<file path="src/rtl/leds_pkg.sv">
// -----------------------------------------------------------------------------
// leds_pkg
// Shared definitions for the multi-channel LED driver.
//   MODE_W        width of one channel's mode field
//   mode_e        per-channel operating mode (OFF, ON, BLINK, FLASH)
//   led_for_mode  maps a mode plus channel state to the LED level
// -----------------------------------------------------------------------------
`timescale 1ns/1ps

package leds_pkg;

    localparam int unsigned MODE_W = 2;

    typedef enum logic [MODE_W-1:0] {
        MODE_OFF   = 2'd0,
        MODE_ON    = 2'd1,
        MODE_BLINK = 2'd2,
        MODE_FLASH = 2'd3
    } mode_e;

    // LED level for a channel given its mode, blink phase and whether its
    // tick counter sits at zero (the FLASH strobe point).
    function automatic logic led_for_mode(mode_e m, logic phase, logic at_zero);
        logic lvl;
        unique case (m)
            MODE_OFF:   lvl = 1'b0;
            MODE_ON:    lvl = 1'b1;
            MODE_BLINK: lvl = phase;
            MODE_FLASH: lvl = at_zero;
            default:    lvl = 1'b0;
        endcase
        return lvl;
    endfunction

endpackage

</file>
<file path="src/rtl/leds_channel.sv">
// -----------------------------------------------------------------------------
// leds_channel
// One LED channel: tick counter, blink phase, last-seen mode and the
// registered LED output.
// Ports:
//   clk     system clock, rising edge
//   reset   asynchronous active-low reset
//   tick    one-cycle prescaler strobe
//   sync    synchronous restart of count and phase
//   mode    requested mode (leds_pkg::mode_e encoding)
//   period  period in ticks; 0 is treated as 1
//   led     registered LED output
// -----------------------------------------------------------------------------
`timescale 1ns/1ps

module leds_channel
    import leds_pkg::*;
#(
    parameter int unsigned PERIOD_W = 8
) (
    input  logic                clk,
    input  logic                reset,
    input  logic                tick,
    input  logic                sync,
    input  logic [MODE_W-1:0]   mode,
    input  logic [PERIOD_W-1:0] period,
    output logic                led
);

    logic [PERIOD_W-1:0] count_q, count_d;
    logic                phase_q, phase_d;
    mode_e               mode_q,  mode_d;
    logic                led_q,   led_d;

    mode_e               mode_in;
    logic [PERIOD_W-1:0] last;
    logic                wrap;

    always_comb begin
        mode_in = mode_e'(mode);

        // Last count value of a period; period 0 behaves as period 1.
        last = (period == '0) ? '0 : (period - PERIOD_W'(1));

        // >= rather than == so a period shortened mid-count still wraps.
        wrap = (count_q >= last);

        count_d = count_q;
        phase_d = phase_q;
        mode_d  = mode_q;

        if (sync) begin
            // Sync outranks both a mode change and a coincident tick.
            count_d = '0;
            phase_d = 1'b0;
            mode_d  = mode_in;
        end else if (mode_in != mode_q) begin
            count_d = '0;
            phase_d = 1'b0;
            mode_d  = mode_in;
        end else if (tick) begin
            unique case (mode_q)
                MODE_BLINK: begin
                    if (wrap) begin
                        count_d = '0;
                        phase_d = ~phase_q;
                    end else begin
                        count_d = count_q + PERIOD_W'(1);
                    end
                end
                MODE_FLASH: begin
                    if (wrap) begin
                        count_d = '0;
                    end else begin
                        count_d = count_q + PERIOD_W'(1);
                    end
                end
                default: begin
                    // OFF / ON: counters are idle; re-entry clears them anyway.
                end
            endcase
        end

        // LED is derived from the next state so it updates on the same edge.
        led_d = led_for_mode(mode_d, phase_d, (count_d == '0));
    end

    always_ff @(posedge clk or negedge reset) begin
        if (!reset) begin
            count_q <= '0;
            phase_q <= 1'b0;
            mode_q  <= MODE_OFF;
            led_q   <= 1'b0;
        end else begin
            count_q <= count_d;
            phase_q <= phase_d;
            mode_q  <= mode_d;
            led_q   <= led_d;
        end
    end

    assign led = led_q;

endmodule

</file>
<file path="src/rtl/leds_blink.sv">
// -----------------------------------------------------------------------------
// leds_blink
// Multi-channel LED driver with a shared prescaler, per-channel mode and
// period, and a global phase-sync input.
// Ports:
//   clk     system clock, rising edge
//   reset   asynchronous active-low reset
//   en      global enable; 0 freezes prescaler and channel counters
//   sync    synchronous restart of prescaler and all channel phases
//   mode    per-channel mode, channel i at [2i+1:2i]
//   period  per-channel period in ticks, channel i at [PERIOD_W*i +: PERIOD_W]
//   led     registered LED outputs
//   tick    one-cycle prescaler strobe
// -----------------------------------------------------------------------------
`timescale 1ns/1ps

module leds_blink
    import leds_pkg::*;
#(
    parameter int unsigned CHANNELS = 4,
    parameter int unsigned PRESCALE = 1000,
    parameter int unsigned PERIOD_W = 8
) (
    input  logic                         clk,
    input  logic                         reset,
    input  logic                         en,
    input  logic                         sync,
    input  logic [MODE_W*CHANNELS-1:0]   mode,
    input  logic [PERIOD_W*CHANNELS-1:0] period,
    output logic [CHANNELS-1:0]          led,
    output logic                         tick
);

    localparam int unsigned     PRE_W    = (PRESCALE > 1) ? $clog2(PRESCALE) : 1;
    localparam logic [PRE_W-1:0] PRE_LAST = PRE_W'(PRESCALE - 1);

    logic [PRE_W-1:0] pre_q, pre_d;

    // Decoded from registered state only, so it is a clean one-cycle pulse.
    assign tick = en && (pre_q == PRE_LAST);

    always_comb begin
        pre_d = pre_q;
        if (sync) begin
            pre_d = '0;
        end else if (en) begin
            pre_d = (pre_q == PRE_LAST) ? '0 : (pre_q + PRE_W'(1));
        end
    end

    always_ff @(posedge clk or negedge reset) begin
        if (!reset) begin
            pre_q <= '0;
        end else begin
            pre_q <= pre_d;
        end
    end

    for (genvar i = 0; i < CHANNELS; i++) begin : g_chan
        leds_channel #(
            .PERIOD_W (PERIOD_W)
        ) u_chan (
            .clk    (clk),
            .reset  (reset),
            .tick   (tick),
            .sync   (sync),
            .mode   (mode[MODE_W*i +: MODE_W]),
            .period (period[PERIOD_W*i +: PERIOD_W]),
            .led    (led[i])
        );
    end

endmodule

</file>
<file path="config.mk">
export PLATFORM = ihp-sg13g2
export DESIGN_NAME = leds_blink
export DESIGN_NICKNAME = d
export VERILOG_FILES = /design/src/rtl/leds_pkg.sv /design/src/rtl/leds_channel.sv /design/src/rtl/leds_blink.sv
export SDC_FILE = /design/constraint.sdc
export NUM_CORES = 1
export LEC_CHECK = 0
export BUFFER_PORTS_ARGS = -buffer_cell sg13g2_buf_2
export CAP_MARGIN = 0
export CORE_ASPECT_RATIO = 1.25
export CORE_UTILIZATION = 25
export CTS_BUF_LIST = sg13g2_buf_2
export CTS_CLUSTER_SIZE = 8
export DETAILED_ROUTE_END_ITERATION = 16
export GPL_TIMING_DRIVEN = 0
export PLACE_DENSITY_LB_ADDON = 0.3
export SETUP_SLACK_MARGIN = 0.02
export SLEW_MARGIN = 20
export SYNTH_ARGS = -nofsm -noshare
export SYNTH_HDL_FRONTEND = slang
export SYNTH_SLANG_ARGS = --single-unit
</file>
<file path="constraint.sdc">
create_clock -name clk -period 3.6 [get_ports clk]
set_input_delay 0.54 -clock clk [delete_from_list [all_inputs] [get_ports clk]]
set_output_delay 0.54 -clock clk [all_outputs]
set_load 0.005 [all_outputs]
</file>
## Word level (Yosys, flattened, before mapping)

Cells that the tools add are included.

| word-level totals | value |
|---|---|
| logic and storage cells | 136 |
| bits in latches | 0 |
| memories kept | 0 |
| bits in writable memories | 0 |
| output and inout port bits | 5 |
| bits in read-only memories | 0 |
| bits in registers | 58 |

| operators by class | value |
|---|---|
| mux-type cells | 59 |
| order comparisons | 4 |
| shift-type cells | 0 |
| add/subtract/negate cells | 9 |
| multipliers | 0 |
| reductions and logical operators | 18 |
| divide/modulo/power cells | 0 |
| bitwise operators | 4 |
| eq/ne operators | 25 |

Operators with widths:

| kind | count |
|---|---|
| 8-bit 2-to-1 mux | 24 |
| 8-bit zero test | 8 |
| 8-bit by 1-bit adder with 8-bit output, second input constant | 4 |
| 2-bit == test, second input constant | 16 |
| 8-bit greater-or-equal comparator | 4 |
| 8-bit by 1-bit subtractor with 8-bit output, second input constant | 4 |
| 10-bit 2-to-1 mux | 3 |
| 1-bit 2-to-1 mux | 20 |
| 2-bit 2-to-1 mux | 8 |
| 1-bit case mux with 4 select lines | 4 |
| 10-bit by 1-bit adder with 10-bit output, second input constant | 1 |
| 10-bit == test, second input constant | 1 |
| 2-bit by 1-bit == test with 1-bit output, second input constant | 4 |
| 2-bit zero test | 4 |
| 2-bit inequality test | 4 |
| 2-bit OR reduction | 4 |
| 1-bit inverter | 4 |
| 2-bit nonzero test | 1 |
| 1-bit logical AND | 1 |

## Longest topological paths before layout

Gate-level depths: netlist of the first run.

| depth | value |
|---|---|
| depth in word-level cells | 10 |
| mapped depth | 12 |

## Modules after synthesis

A second synthesis of the first run with hierarchy kept.

| second synthesis, totals | value |
|---|---|
| cells, all modules | 491 |
| area total of the unflattened synthesis | 7229.9 um^2 |

Modules (own cells, without submodules):

| module | area an instance (um^2) | times used | cells an instance |
|---|---|---|---|
| leds_channel | 1583.9 | 4 | 110 |
| leds_blink | 894.5 | 1 | 51 |

## Worst setup path after synthesis of the first run

No wires, ideal clock.

| timing path | value |
|---|---|
| path type | in2reg |
| start point | input period[18] |
| end point | register g_chan[2].u_chan.led_q |
| data arrival time | 1.839 ns |
| required time | 3.481 ns |
| setup time | 0.119 ns |
| cell stages on the path | 9 |
| path slack | 1.642 ns |
| cell sequence | nor4_2 > nand3_1 > xor2_1 > a221oi_1 > nand2_1 > o21ai_1 > buf_4 > mux2_2 > a21o_1 |

| between the ends | value |
|---|---|
| word-level cells in the longest chain between the ends | 10 |
| elaborated cells between the ends (all ways) | 16 |

Ends and longest elaborated chain:

| item | line | RTL |
|---|---|---|
| start: declaration | leds_blink.sv:29 | `input logic [PERIOD_W*CHANNELS-1:0] period,` |
| 8-bit by 1-bit subtractor with 8-bit output or 8-bit zero test (tied branches) | leds_channel.sv:43 | `last = (period == '0) ? '0 : (period - PERIOD_W'(1));` |
| 8-bit 2-to-1 mux * | leds_channel.sv:43 |  |
| 8-bit greater-or-equal comparator * | leds_channel.sv:46 | `wrap = (count_q >= last);` |
| 8-bit 2-to-1 mux | leds_channel.sv:64, leds_channel.sv:72 |  |
| 8-bit 2-to-1 mux | n/a |  |
| 8-bit 2-to-1 mux | leds_channel.sv:61 | `end else if (tick) begin` |
| 8-bit 2-to-1 mux | leds_channel.sv:57 | `end else if (mode_in != mode_q) begin` |
| 8-bit 2-to-1 mux | leds_channel.sv:52 | `if (sync) begin` |
| 8-bit zero test | leds_channel.sv:85 | `led_d = led_for_mode(mode_d, phase_d, (count_d == '0));` |
| 1-bit case mux with 4 select lines * | leds_pkg.sv:25 | `unique case (m)` |
| via g_chan[2].u_chan.led_d | leds_channel.sv:33 | `logic led_q, led_d;` |
| end signal: assignment | leds_channel.sv:98 | `led_q <= led_d;` |
| end: declaration | leds_channel.sv:33 |  |

The timed path passes the listed nets; every way through them passes the cells marked *.
A chain may end at the register's enable or synchronous reset.

## Worst setup path after layout of the first run

| timing path | value |
|---|---|
| start point | input en |
| end point | output tick |

| between the ends | value |
|---|---|
| word-level cells in the longest chain between the ends | 1 |

Ends and longest elaborated chain:

| item | line | RTL |
|---|---|---|
| start: declaration | leds_blink.sv:26 | `input logic en,` |
| 1-bit logical AND | leds_blink.sv:40 | `assign tick = en && (pre_q == PRE_LAST);` |
| end: declaration | leds_blink.sv:31 | `output logic tick` |

No other way between the ends.

==> run summary, run 1 <==
outcome - finished, violations left
violated checks - max-fanout violations
first-pass GRT wire length - 21.9 mm
clock slew at reported path FFs - 0.06 ns
critical path launch point type - input port
Reg2Reg Launch Point - pre_q[2]
Yosys cell types - 32
R2R depth - 9
Nets - 626
Congestion Overflow GR - 0
Setup Buffers After CTS - 0
hold depth - 1
critical path data arrival time - 1.46 ns
Critical Path Sink Type - output port
synth warn - 1
hold_sp - mode[7]
RSZ-0062 raised after global routing - no
Max-Cap Viols - 0
synthesized netlist cell count - 506
DR vias/cell - 6.03
TNS Setup - 0 ns
Clock Tree Root - buf_2
Slew HR - 82.5%
first-pass iteration count of the detailed router - 4
Seq pwr share - 71.5%
final wirelength - 13.4 mm
port buffer count - 43
ratio of cells with drive above 1 in the final layout - 13.5%
footprint of the multi-input gates - 3890 um^2
count of final setup violators - 0
Mapped Area - 7210 um^2
post-synthesis sequential area ratio - 39.4%
FF-to-FF setup slack - 1.70 ns
Filler cells - 1,961
Post-DRT Antenna Nets - 0
PnR worst setup slack - 1.60 ns
kind of critical path - input port to output port
Comb pwr share - 7.4%
Psw - 217 uW
Power per Cell Area - 155 nW/um^2
Die Span X - 187 um
initial core utilization - 25.7%
CTS tree - built
Leak - 1270 nW
largest net degree at the start of global routing - 17
Fin. Hold Viols - 0
Post-Syn Nets - 550
area of the die - 42,000 um^2
DRC viols - 0
GR Util All Layers - 4.39%
Net Sw Frac - 17.7%
internal power - 1.01 mW
Clk pwr share - 21.1%
Seq cells post-synth - 58
io pins - 49
Worst Skew - 0.0136 ns
Critical R2R Capture - g_chan[0].u_chan.led
Clock Sinks - 58
Slew @ Worst Pin - 0.438 ns
Hold Path End - g_chan[3].u_chan.mode_q[1]
GPL Wtd Cong - 0.487
H-tree Lvls - 4
most common cell after layout, fill and taps aside - buf_2
routed len/inst - 22.9 um
Layout area overhead - 9.42%
pre-CTS WS - 1.20 ns
die height - 225 um
tap cells - 0
maximum fanout along the worst path - 8
via count - 3,535
drt first-iter violations - 160
Final period util - 55.4%
hpwl dp - 10.4 mm
vias in the first global route - 3,570
TritonCTS Buffers - 17
WP data required - 3.06 ns
maximum vdd drop - 0.00154 V
worst hold path class - input port to flip-flop
syn_area_per_cell - 14.2 um^2
CTS resizes - 0
storage element area - 2840 um^2
Final min period - 2.00 ns
core area - 28,000 um^2
pins over their fanout limit - 1
Fmax - 501 MHz
FP Rows - 49
antenna violations before repair - 0
commonest non-fill, non-tap cells in the layout - buf_2 (66), nor2_1 (61), dfrbpq_1 (58)
Longest Clk Path Bufs - 2
Inserted Diodes - 0
Slew Viols, Final - 0
Skew-Pair Late Insertion Delay - 0.32 ns
Hold Buf Count CTS - 0
critical path, stage by stage:
cell,delay (ns)
buf_4,0.09
nand4_1,0.21
nor4_2,0.44
buf_2,0.18
Yosys cell counts, drive strengths merged:
| cell type | instances | share of area (%) |
|---|---|---|
| nor3 | 22 | 2.8 |
| nor2 | 61 | 6.1 |
| and3 | 4 | 0.70 |
| nand4 | 5 | 0.76 |
| nand3b | 7 | 1.2 |
| nand3 | 22 | 2.8 |
| a21oi | 26 | 3.3 |
| dfrbpq | 58 | 39 |
| or3 | 2 | 0.35 |
| or2 | 8 | 1.0 |
| nor2b | 20 | 2.5 |
| nand2 | 37 | 3.8 |
| a21o | 5 | 0.88 |
| nand2b | 22 | 2.8 |
| buf | 36 | 4.5 |
| nor4 | 16 | 2.9 |
| o21ai | 34 | 4.3 |
| a221oi | 11 | 2.2 |
| mux2 | 3 | 0.78 |
| xor2 | 23 | 4.6 |
| and2 | 12 | 1.5 |
| inv | 28 | 2.1 |
| and4 | 4 | 0.81 |
| xnor2 | 32 | 6.4 |
| a22oi | 4 | 0.60 |
| or4 | 4 | 0.81 |
metal layers:
layer | share of wire, % | routed length (um) | global-route usage (%) | up-vias
Metal1 | - | - | - | 1908
Metal2 | 57 | 7700 | 11.3 | 1590
Metal3 | 42 | 5600 | 6.62 | 37
Metal4 | 0.97 | 130 | 0 | 0
Metal5 | 0 | 0 | 0 | -
how the worst max path moves through the flow:
stage                          start  slack, ns  cells past startpoint                   end
after detailed placement          en       1.20                     10  g_chan[0].u_chan.led
after CTS                         en       1.53                      4                  tick
final                             en       1.60                      4                  tick
after global routing        pre_q[0]       1.38                      9  g_chan[0].u_chan.led
after global placement            en       1.26                     11  g_chan[3].u_chan.led
after floorplan           period[18]       1.64                      9  g_chan[2].u_chan.led
power groups by stage:
stage          clock network, mW  logic [mW]  registers, mW
5_1_grt                    0.299       0.102          0.873
6_report                   0.258      0.0911          0.874
3_5_place_dp                   0      0.0918          0.888
4_1_cts                    0.270      0.0924          0.874
2_1_floorplan                  0      0.0457          0.888
3_3_place_gp                   0      0.0847          0.889
layout make-up:
type                       instances  share of cell area, %
timing repair buffer              57                   6.24
sequential                        58                   36.0
buffer                            36                   4.10
inverter                          28                   1.93
clock inverter                     6                  0.414
clock buffer                      17                   1.96
multi-input combinational        384                   49.3
cells by family (layout without fill, tap and decap cells):
logic type / count (synthesis) / count (layout) / share of synthesized area, %
buf+inv: 64 / 144 / 6.60
xor+xnor: 55 / 55 / 11.1
mux: 3 / 3 / 0.780
simple gates: 246 / 246 / 30.8
compound gates: 80 / 80 / 11.3
flops: 58 / 58 / 39.4
flip-flops by register name (all words and copies together) (netlist names):
| register | flops |
|---|---|
| g_chan.u_chan.led | 4 |
| g_chan.u_chan.count_q | 32 |
| g_chan.u_chan.mode_q | 8 |
| g_chan.u_chan.phase_q | 4 |
| pre_q | 10 |
metrics by stage:
step / cells / util, % / hold WS, ns / total power, mW / area (um^2)
final: 586 / 28.2 / 0.309 / 1.22 / 7890
after global routing: 586 / 28.2 / 0.252 / 1.27 / 7890
after global placement: 549 / 27.1 / 0.297 / 0.973 / 7600
after detailed placement: 563 / 27.5 / 0.313 / 0.980 / 7700
after CTS: 586 / 28.2 / 0.288 / 1.24 / 7890
after floorplan: 506 / - / 0.277 / 0.934 / 7210
(Power assumes the default switching activity.)
==> run 2: changes to the inputs <==
==> constraint.sdc (replaced) <==
create_clock -name clk -period 1.74 [get_ports clk]
set_input_delay 0.261 -clock clk [delete_from_list [all_inputs] [get_ports clk]]
set_output_delay 0.261 -clock clk [all_outputs]
set_load 0.005 [all_outputs]
==> run 2 against run 1 <==
- the run still ends with max-fanout violations unresolved
- global-route usage about the same
- combinational power grew 120%
- first-iteration DRC count up 7.5%
- final area up 2.4%
- core utilization grew 0.69 points
- critical endpoint is now g_chan[2].u_chan.led
- largest cell class unchanged
==> run summary, run 2 (same netlist as run 1, synthesis figures left out) <==
largest net degree at the start of global routing - 17
die height - 225 um
GR Util All Layers - 4.39%
PnR worst setup slack - 0.0985 ns
Skew-Pair Late Insertion Delay - 0.32 ns
Clk pwr share - 20.9%
R2R depth - 11
Total Power - 2.54 mW
Leak - 1260 nW
outcome - finished, violations left
Post-DRT Antenna Nets - 0
critical path data arrival time - 1.85 ns
clock slew at reported path FFs - 0.06 ns
Final period util - 94.3%
via count - 3,611
Top Layer Used - Metal4
antenna violations before repair - 0
commonest non-fill, non-tap cells in the layout - buf_2 (68), nor2_1 (61), dfrbpq_1 (53)
area of the die - 42,000 um^2
worst hold path class - input port to flip-flop
H-tree Lvls - 4
maximum vdd drop - 0.00319 V
Clock Tree Root - buf_2
Net Sw Frac - 17.7%
RSZ-0062 raised after global routing - no
Inserted Diodes - 0
pins over their fanout limit - 1
Largest regs - g_chan.u_chan.count_q (32), pre_q (10), g_chan.u_chan.mode_q (8)
most common cell after layout, fill and taps aside - buf_2
Clock Sinks - 58
Fmax - 609 MHz
Power per Cell Area - 315 nW/um^2
Seq pwr share - 71.2%
core area - 28,000 um^2
wl on Metal2 - 7.76 mm
TritonCTS Buffers - 17
routed len/inst - 22.7 um
initial core utilization - 25.7%
DR vias/cell - 6.04
Worst Skew - 0.0138 ns
vias in the first global route - 3,586
Slew @ Worst Pin - 0.402 ns
first-pass iteration count of the detailed router - 4
port buffer count - 43
hold depth - 1
Layout area overhead - 12.1%
pre-CTS WS - -0.380 ns
Critical Path Sink Type - flip-flop
Die Span X - 187 um
Slew Viols, Final - 0
hpwl dp - 10.4 mm
first-pass GRT wire length - 21.9 mm
launch point of the critical path - period[18]
drt first-iter violations - 172
Metal3 WL post-DR - 5.57 mm
Psw - 450 uW
Slew HR - 84.0%
tap cells - 0
Largest register FFs - 32
Max-Cap Viols - 0
internal power - 2.09 mW
Metal4 wire length - 228 um
kind of critical path - input port to flip-flop
Fin. Hold Viols - 0
DRC viols - 0
Reg2Reg Launch Point - pre_q[2]
ratio of cells with drive above 1 in the final layout - 15.1%
Longest Clk Path Bufs - 2
FP Rows - 49
CTS tree - built
maximum fanout along the worst path - 8
WP data required - 1.95 ns
Most flops, register - g_chan.u_chan.count_q
count of final setup violators - 0
Final min period - 1.64 ns
final wirelength - 13.6 mm
Comb pwr share - 7.9%
Congestion Overflow GR - 0
hold_sp - mode[3]
Nets - 638
io pins - 49
violated checks - max-fanout violations
critical path launch point type - input port
GPL Wtd Cong - 0.487
## run 2: cell count changes in the layout (fill, tap and decap cells not counted), sizes merged
cell / previous run / this run
dlygate4sd3: 0 / 7
buf: 110 / 115
## run 2: routing by layer
layer / track usage (%) / vias to the layer above
Metal4: 0 / 0
Metal3: 6.54 / 49
Metal5: 0 / -
Metal2: 11.4 / 1632
Metal1: - / 1930
## run 2: worst max-delay path, cell delays in order
cell	delay (ns)
buf_2	0.08
nor4_2	0.19
buf_1	0.19
nand3_1	0.18
xor2_1	0.14
a221oi_1	0.18
nand2_1	0.08
o21ai_1	0.12
buf_4	0.14
mux2_2	0.18
a21o_1	0.12
## run 2: what timing repair did
item / CTS / global route
pin swaps: 1 / 5
hold buffers: 0 / 7
hold endpoints to repair: 0 / 7
setup endpoints to repair: 40 / 31
gates resized for setup: 2 / 9
setup buffers: 3 / 3
## run 2: metrics by stage
| stage | instance area, um^2 | setup TNS (ns) | hold slack [ns] | instances | util (%) |
|---|---|---|---|---|---|
| floorplan | 7210 | 0 | 0.277 | 506 | - |
| global placement | 7600 | -9.53 | 0.297 | 549 | 27.1 |
| detailed placement | 7700 | -11.11 | 0.313 | 563 | 27.5 |
| CTS | 7930 | 0 | 0.00945 | 589 | 28.3 |
| global route | 8080 | 0 | 0.0125 | 598 | 28.8 |
| finish | 8080 | 0 | 0.0640 | 598 | 28.8 |
## run 2: cell type report
type                       instances  area (um^2)
buffer                            35          321
sequential                        58         2850
multi-input combinational        384         3910
clock buffer                      17          154
fill                            1954        19900
timing repair buffer              70          655
clock inverter                     6         32.7
inverter                          28          152
## run 2: final timing paths
kind,to,slack (ns)
worst max register to register,g_chan[3].u_chan.led,0.15
worst max-delay path,g_chan[2].u_chan.led,0.1
min in group asynchronous,pre_q[2],0.41
max in group asynchronous,g_chan[1].u_chan.mode_q[1],0.92
worst min register to register,g_chan[1].u_chan.count_q[7],0.33
worst min-delay path,g_chan[1].u_chan.mode_q[1],0.06
## run 2: power groups by stage
stage,Combinational (mW),Sequential (mW),Clock (mW)
after floorplan,0.0945,1.84,0
after global placement,0.175,1.84,0
after detailed placement,0.190,1.84,0
after CTS,0.192,1.81,0.559
after global routing,0.222,1.81,0.619
final,0.200,1.81,0.532
==> run 3: changes to the inputs <==
--- a/config.mk
+++ b/config.mk
@@ -9,7 +9,6 @@
 export CAP_MARGIN = 0
 export CORE_ASPECT_RATIO = 1.25
 export CORE_UTILIZATION = 25
-export CTS_BUF_LIST = sg13g2_buf_2
 export CTS_CLUSTER_SIZE = 8
 export DETAILED_ROUTE_END_ITERATION = 16
 export GPL_TIMING_DRIVEN = 0
==> run 3 against run 2 <==
- the flow still finishes with violations (max-fanout violations)
- flip-flop and latch count unchanged
- register-to-register slack got worse by 0.03 ns
- final area increased by 6.5%
- critical path type is now flip-flop to flip-flop
==> run summary, run 3 (same netlist as run 1, synthesis figures left out) <==
Leak - 1250 nW
initial core utilization - 25.7%
slowest stage cell on the critical path - dfrbpq_1
Slew HR - 84.0%
R2R depth - 11
Clock Sinks - 58
kind of critical path - flip-flop to flip-flop
Final min period - 1.62 ns
TNS Setup - 0 ns
Critical Path Sink Type - flip-flop
Fmax - 616 MHz
CP delay by family, top - simple AND/OR/NAND/NOR gates
Max-Cap Viols - 0
Final period util - 93.3%
Inserted Diodes - 0
first-pass GRT wire length - 21.9 mm
Die Span X - 187 um
H-tree Lvls - 4
vias in the first global route - 3,589
tap cells - 0
port buffer count - 43
worst hold path class - input port to flip-flop
GR Util All Layers - 4.38%
DR vias/cell - 6.02
routed len/inst - 22.7 um
clock slew at reported path FFs - 0.03 ns
hold depth - 1
Longest Clk Path Bufs - 2
Metal3 WL post-DR - 5.51 mm
pins over their fanout limit - 1
first-pass iteration count of the detailed router - 4
outcome - finished, violations left
maximum fanout along the worst path - 7
Metal4 wire length - 133 um
Power per Cell Area - 456 nW/um^2
Fin. Hold Viols - 0
Top Layer Used - Metal4
largest net degree at the start of global routing - 17
maximum vdd drop - 0.00472 V
TritonCTS Buffers - 17
CP bufs+invs - 3
Post-DRT Antenna Nets - 0
CP Cell Sequence - nand4_1 -> nor4_2 -> buf_2 -> and2_1 -> buf_4 -> o21ai_1 -> a21oi_1 -> o21ai_1 -> buf_2 -> and4_1 -> nor4_1
CTS tree - built
commonest non-fill, non-tap cells in the layout - nor2_1 (61), dfrbpq_1 (56), buf_2 (52)
final wirelength - 13.5 mm
Largest regs - g_chan.u_chan.count_q (32), pre_q (10), g_chan.u_chan.mode_q (8)
io pins - 49
WP data required - 1.88 ns
Worst Skew - 0.00466 ns
most common cell after layout, fill and taps aside - nor2_1
Skew-Pair Late Insertion Delay - 0.29 ns
Hold Buf Count CTS - 0
core area - 28,000 um^2
Layout area overhead - 19.3%
drt first-iter violations - 172
critical path launch point type - flip-flop
hpwl dp - 10.4 mm
Most flops, register - g_chan.u_chan.count_q
Nets - 635
Slew @ Worst Pin - 0.402 ns
Final Hold Slack - 0.0654 ns
die height - 225 um
Final Core Density - 30.7%
violated checks - max-fanout violations
Slew Viols, Final - 0
FP Rows - 49
critical path data arrival time - 1.77 ns
area of the die - 42,000 um^2
RSZ-0062 raised after global routing - no
antenna violations before repair - 0
Largest register FFs - 32
Clock Tree Root - buf_8
ratio of cells with drive above 1 in the final layout - 15.0%
Congestion Overflow GR - 0
Worst path depth - 11
GPL Wtd Cong - 0.487
Crit path largest cell delay - 0.22 ns
DRC viols - 0
via count - 3,582
wl on Metal2 - 7.89 mm
count of final setup violators - 0
-- run 3: cell count changes in the layout (fill, tap and decap cells not counted) --
| cell | previous run | this run |
|---|---|---|
| dfrbpq_1 | 53 | 56 |
| dfrbpq_2 | 5 | 2 |
| buf_16 | 0 | 16 |
| buf_8 | 0 | 2 |
| dlygate4sd3_1 | 7 | 0 |
| buf_2 | 68 | 52 |
| buf_1 | 39 | 41 |
-- run 3: layout make-up --
type	instances	area, um^2
buffer	35	337
clock buffer	17	749
inverter	28	152
multi-input combinational	384	3910
fill	1901	19400
clock inverter	6	32.7
timing repair buffer	67	572
sequential	58	2840
-- run 3: worst reg2reg max path, stage delays in order, from the launching register on --
cell and delay (ns):
dfrbpq_1 0.22, nand4_1 0.18, nor4_2 0.18, buf_2 0.14
and2_1 0.10, buf_4 0.11, o21ai_1 0.06, a21oi_1 0.07
o21ai_1 0.07, buf_2 0.11, and4_1 0.09, nor4_1 0.15
-- run 3: timing repair --
item | CTS | global route
resized for setup | 3 | 9
endpoints found under the setup margin | 39 | 32
setup buffers | 3 | 7
pin swaps | 1 | 6
-- run 3: worst paths after layout --
kind	end	slack, ns	startpoint
min reg2reg	g_chan[1].u_chan.count_q[7]	0.32	g_chan[1].u_chan.count_q[7]
max reg2reg	g_chan[3].u_chan.led	0.12	pre_q[5]
min	g_chan[3].u_chan.mode_q[0]	0.07	mode[6]
max in group asynchronous	g_chan[1].u_chan.mode_q[0]	0.89	reset
max	g_chan[3].u_chan.led	0.12	pre_q[5]
min in group asynchronous	pre_q[4]	0.45	reset
-- run 3: report_power, final --
| group | total (mW) | switching (mW) | internal [mW] |
|---|---|---|---|
| Sequential | 1.82 | 0.00847 | 1.82 |
| Combinational | 0.190 | 0.109 | 0.0815 |
| Clock | 1.91 | 0.527 | 1.38 |
-- run 3: stage by stage --
step	std cells	worst slack, ns	cell area (um^2)	power [mW]
6_report	595	0.117	8600	3.92
5_1_grt	595	0.00889	8600	4.04
4_1_cts	589	0.0555	8520	3.96
3_5_place_dp	563	-0.380	7700	2.03
3_3_place_gp	549	-0.321	7600	2.01
2_1_floorplan	506	0.0615	7210	1.93
-- run 3: routing by layer --
metal	global-route usage, %	vias to the layer above
Metal1	-	1930
Metal2	11.5	1609
Metal3	6.47	43
Metal4	0	0
Metal5	0	-
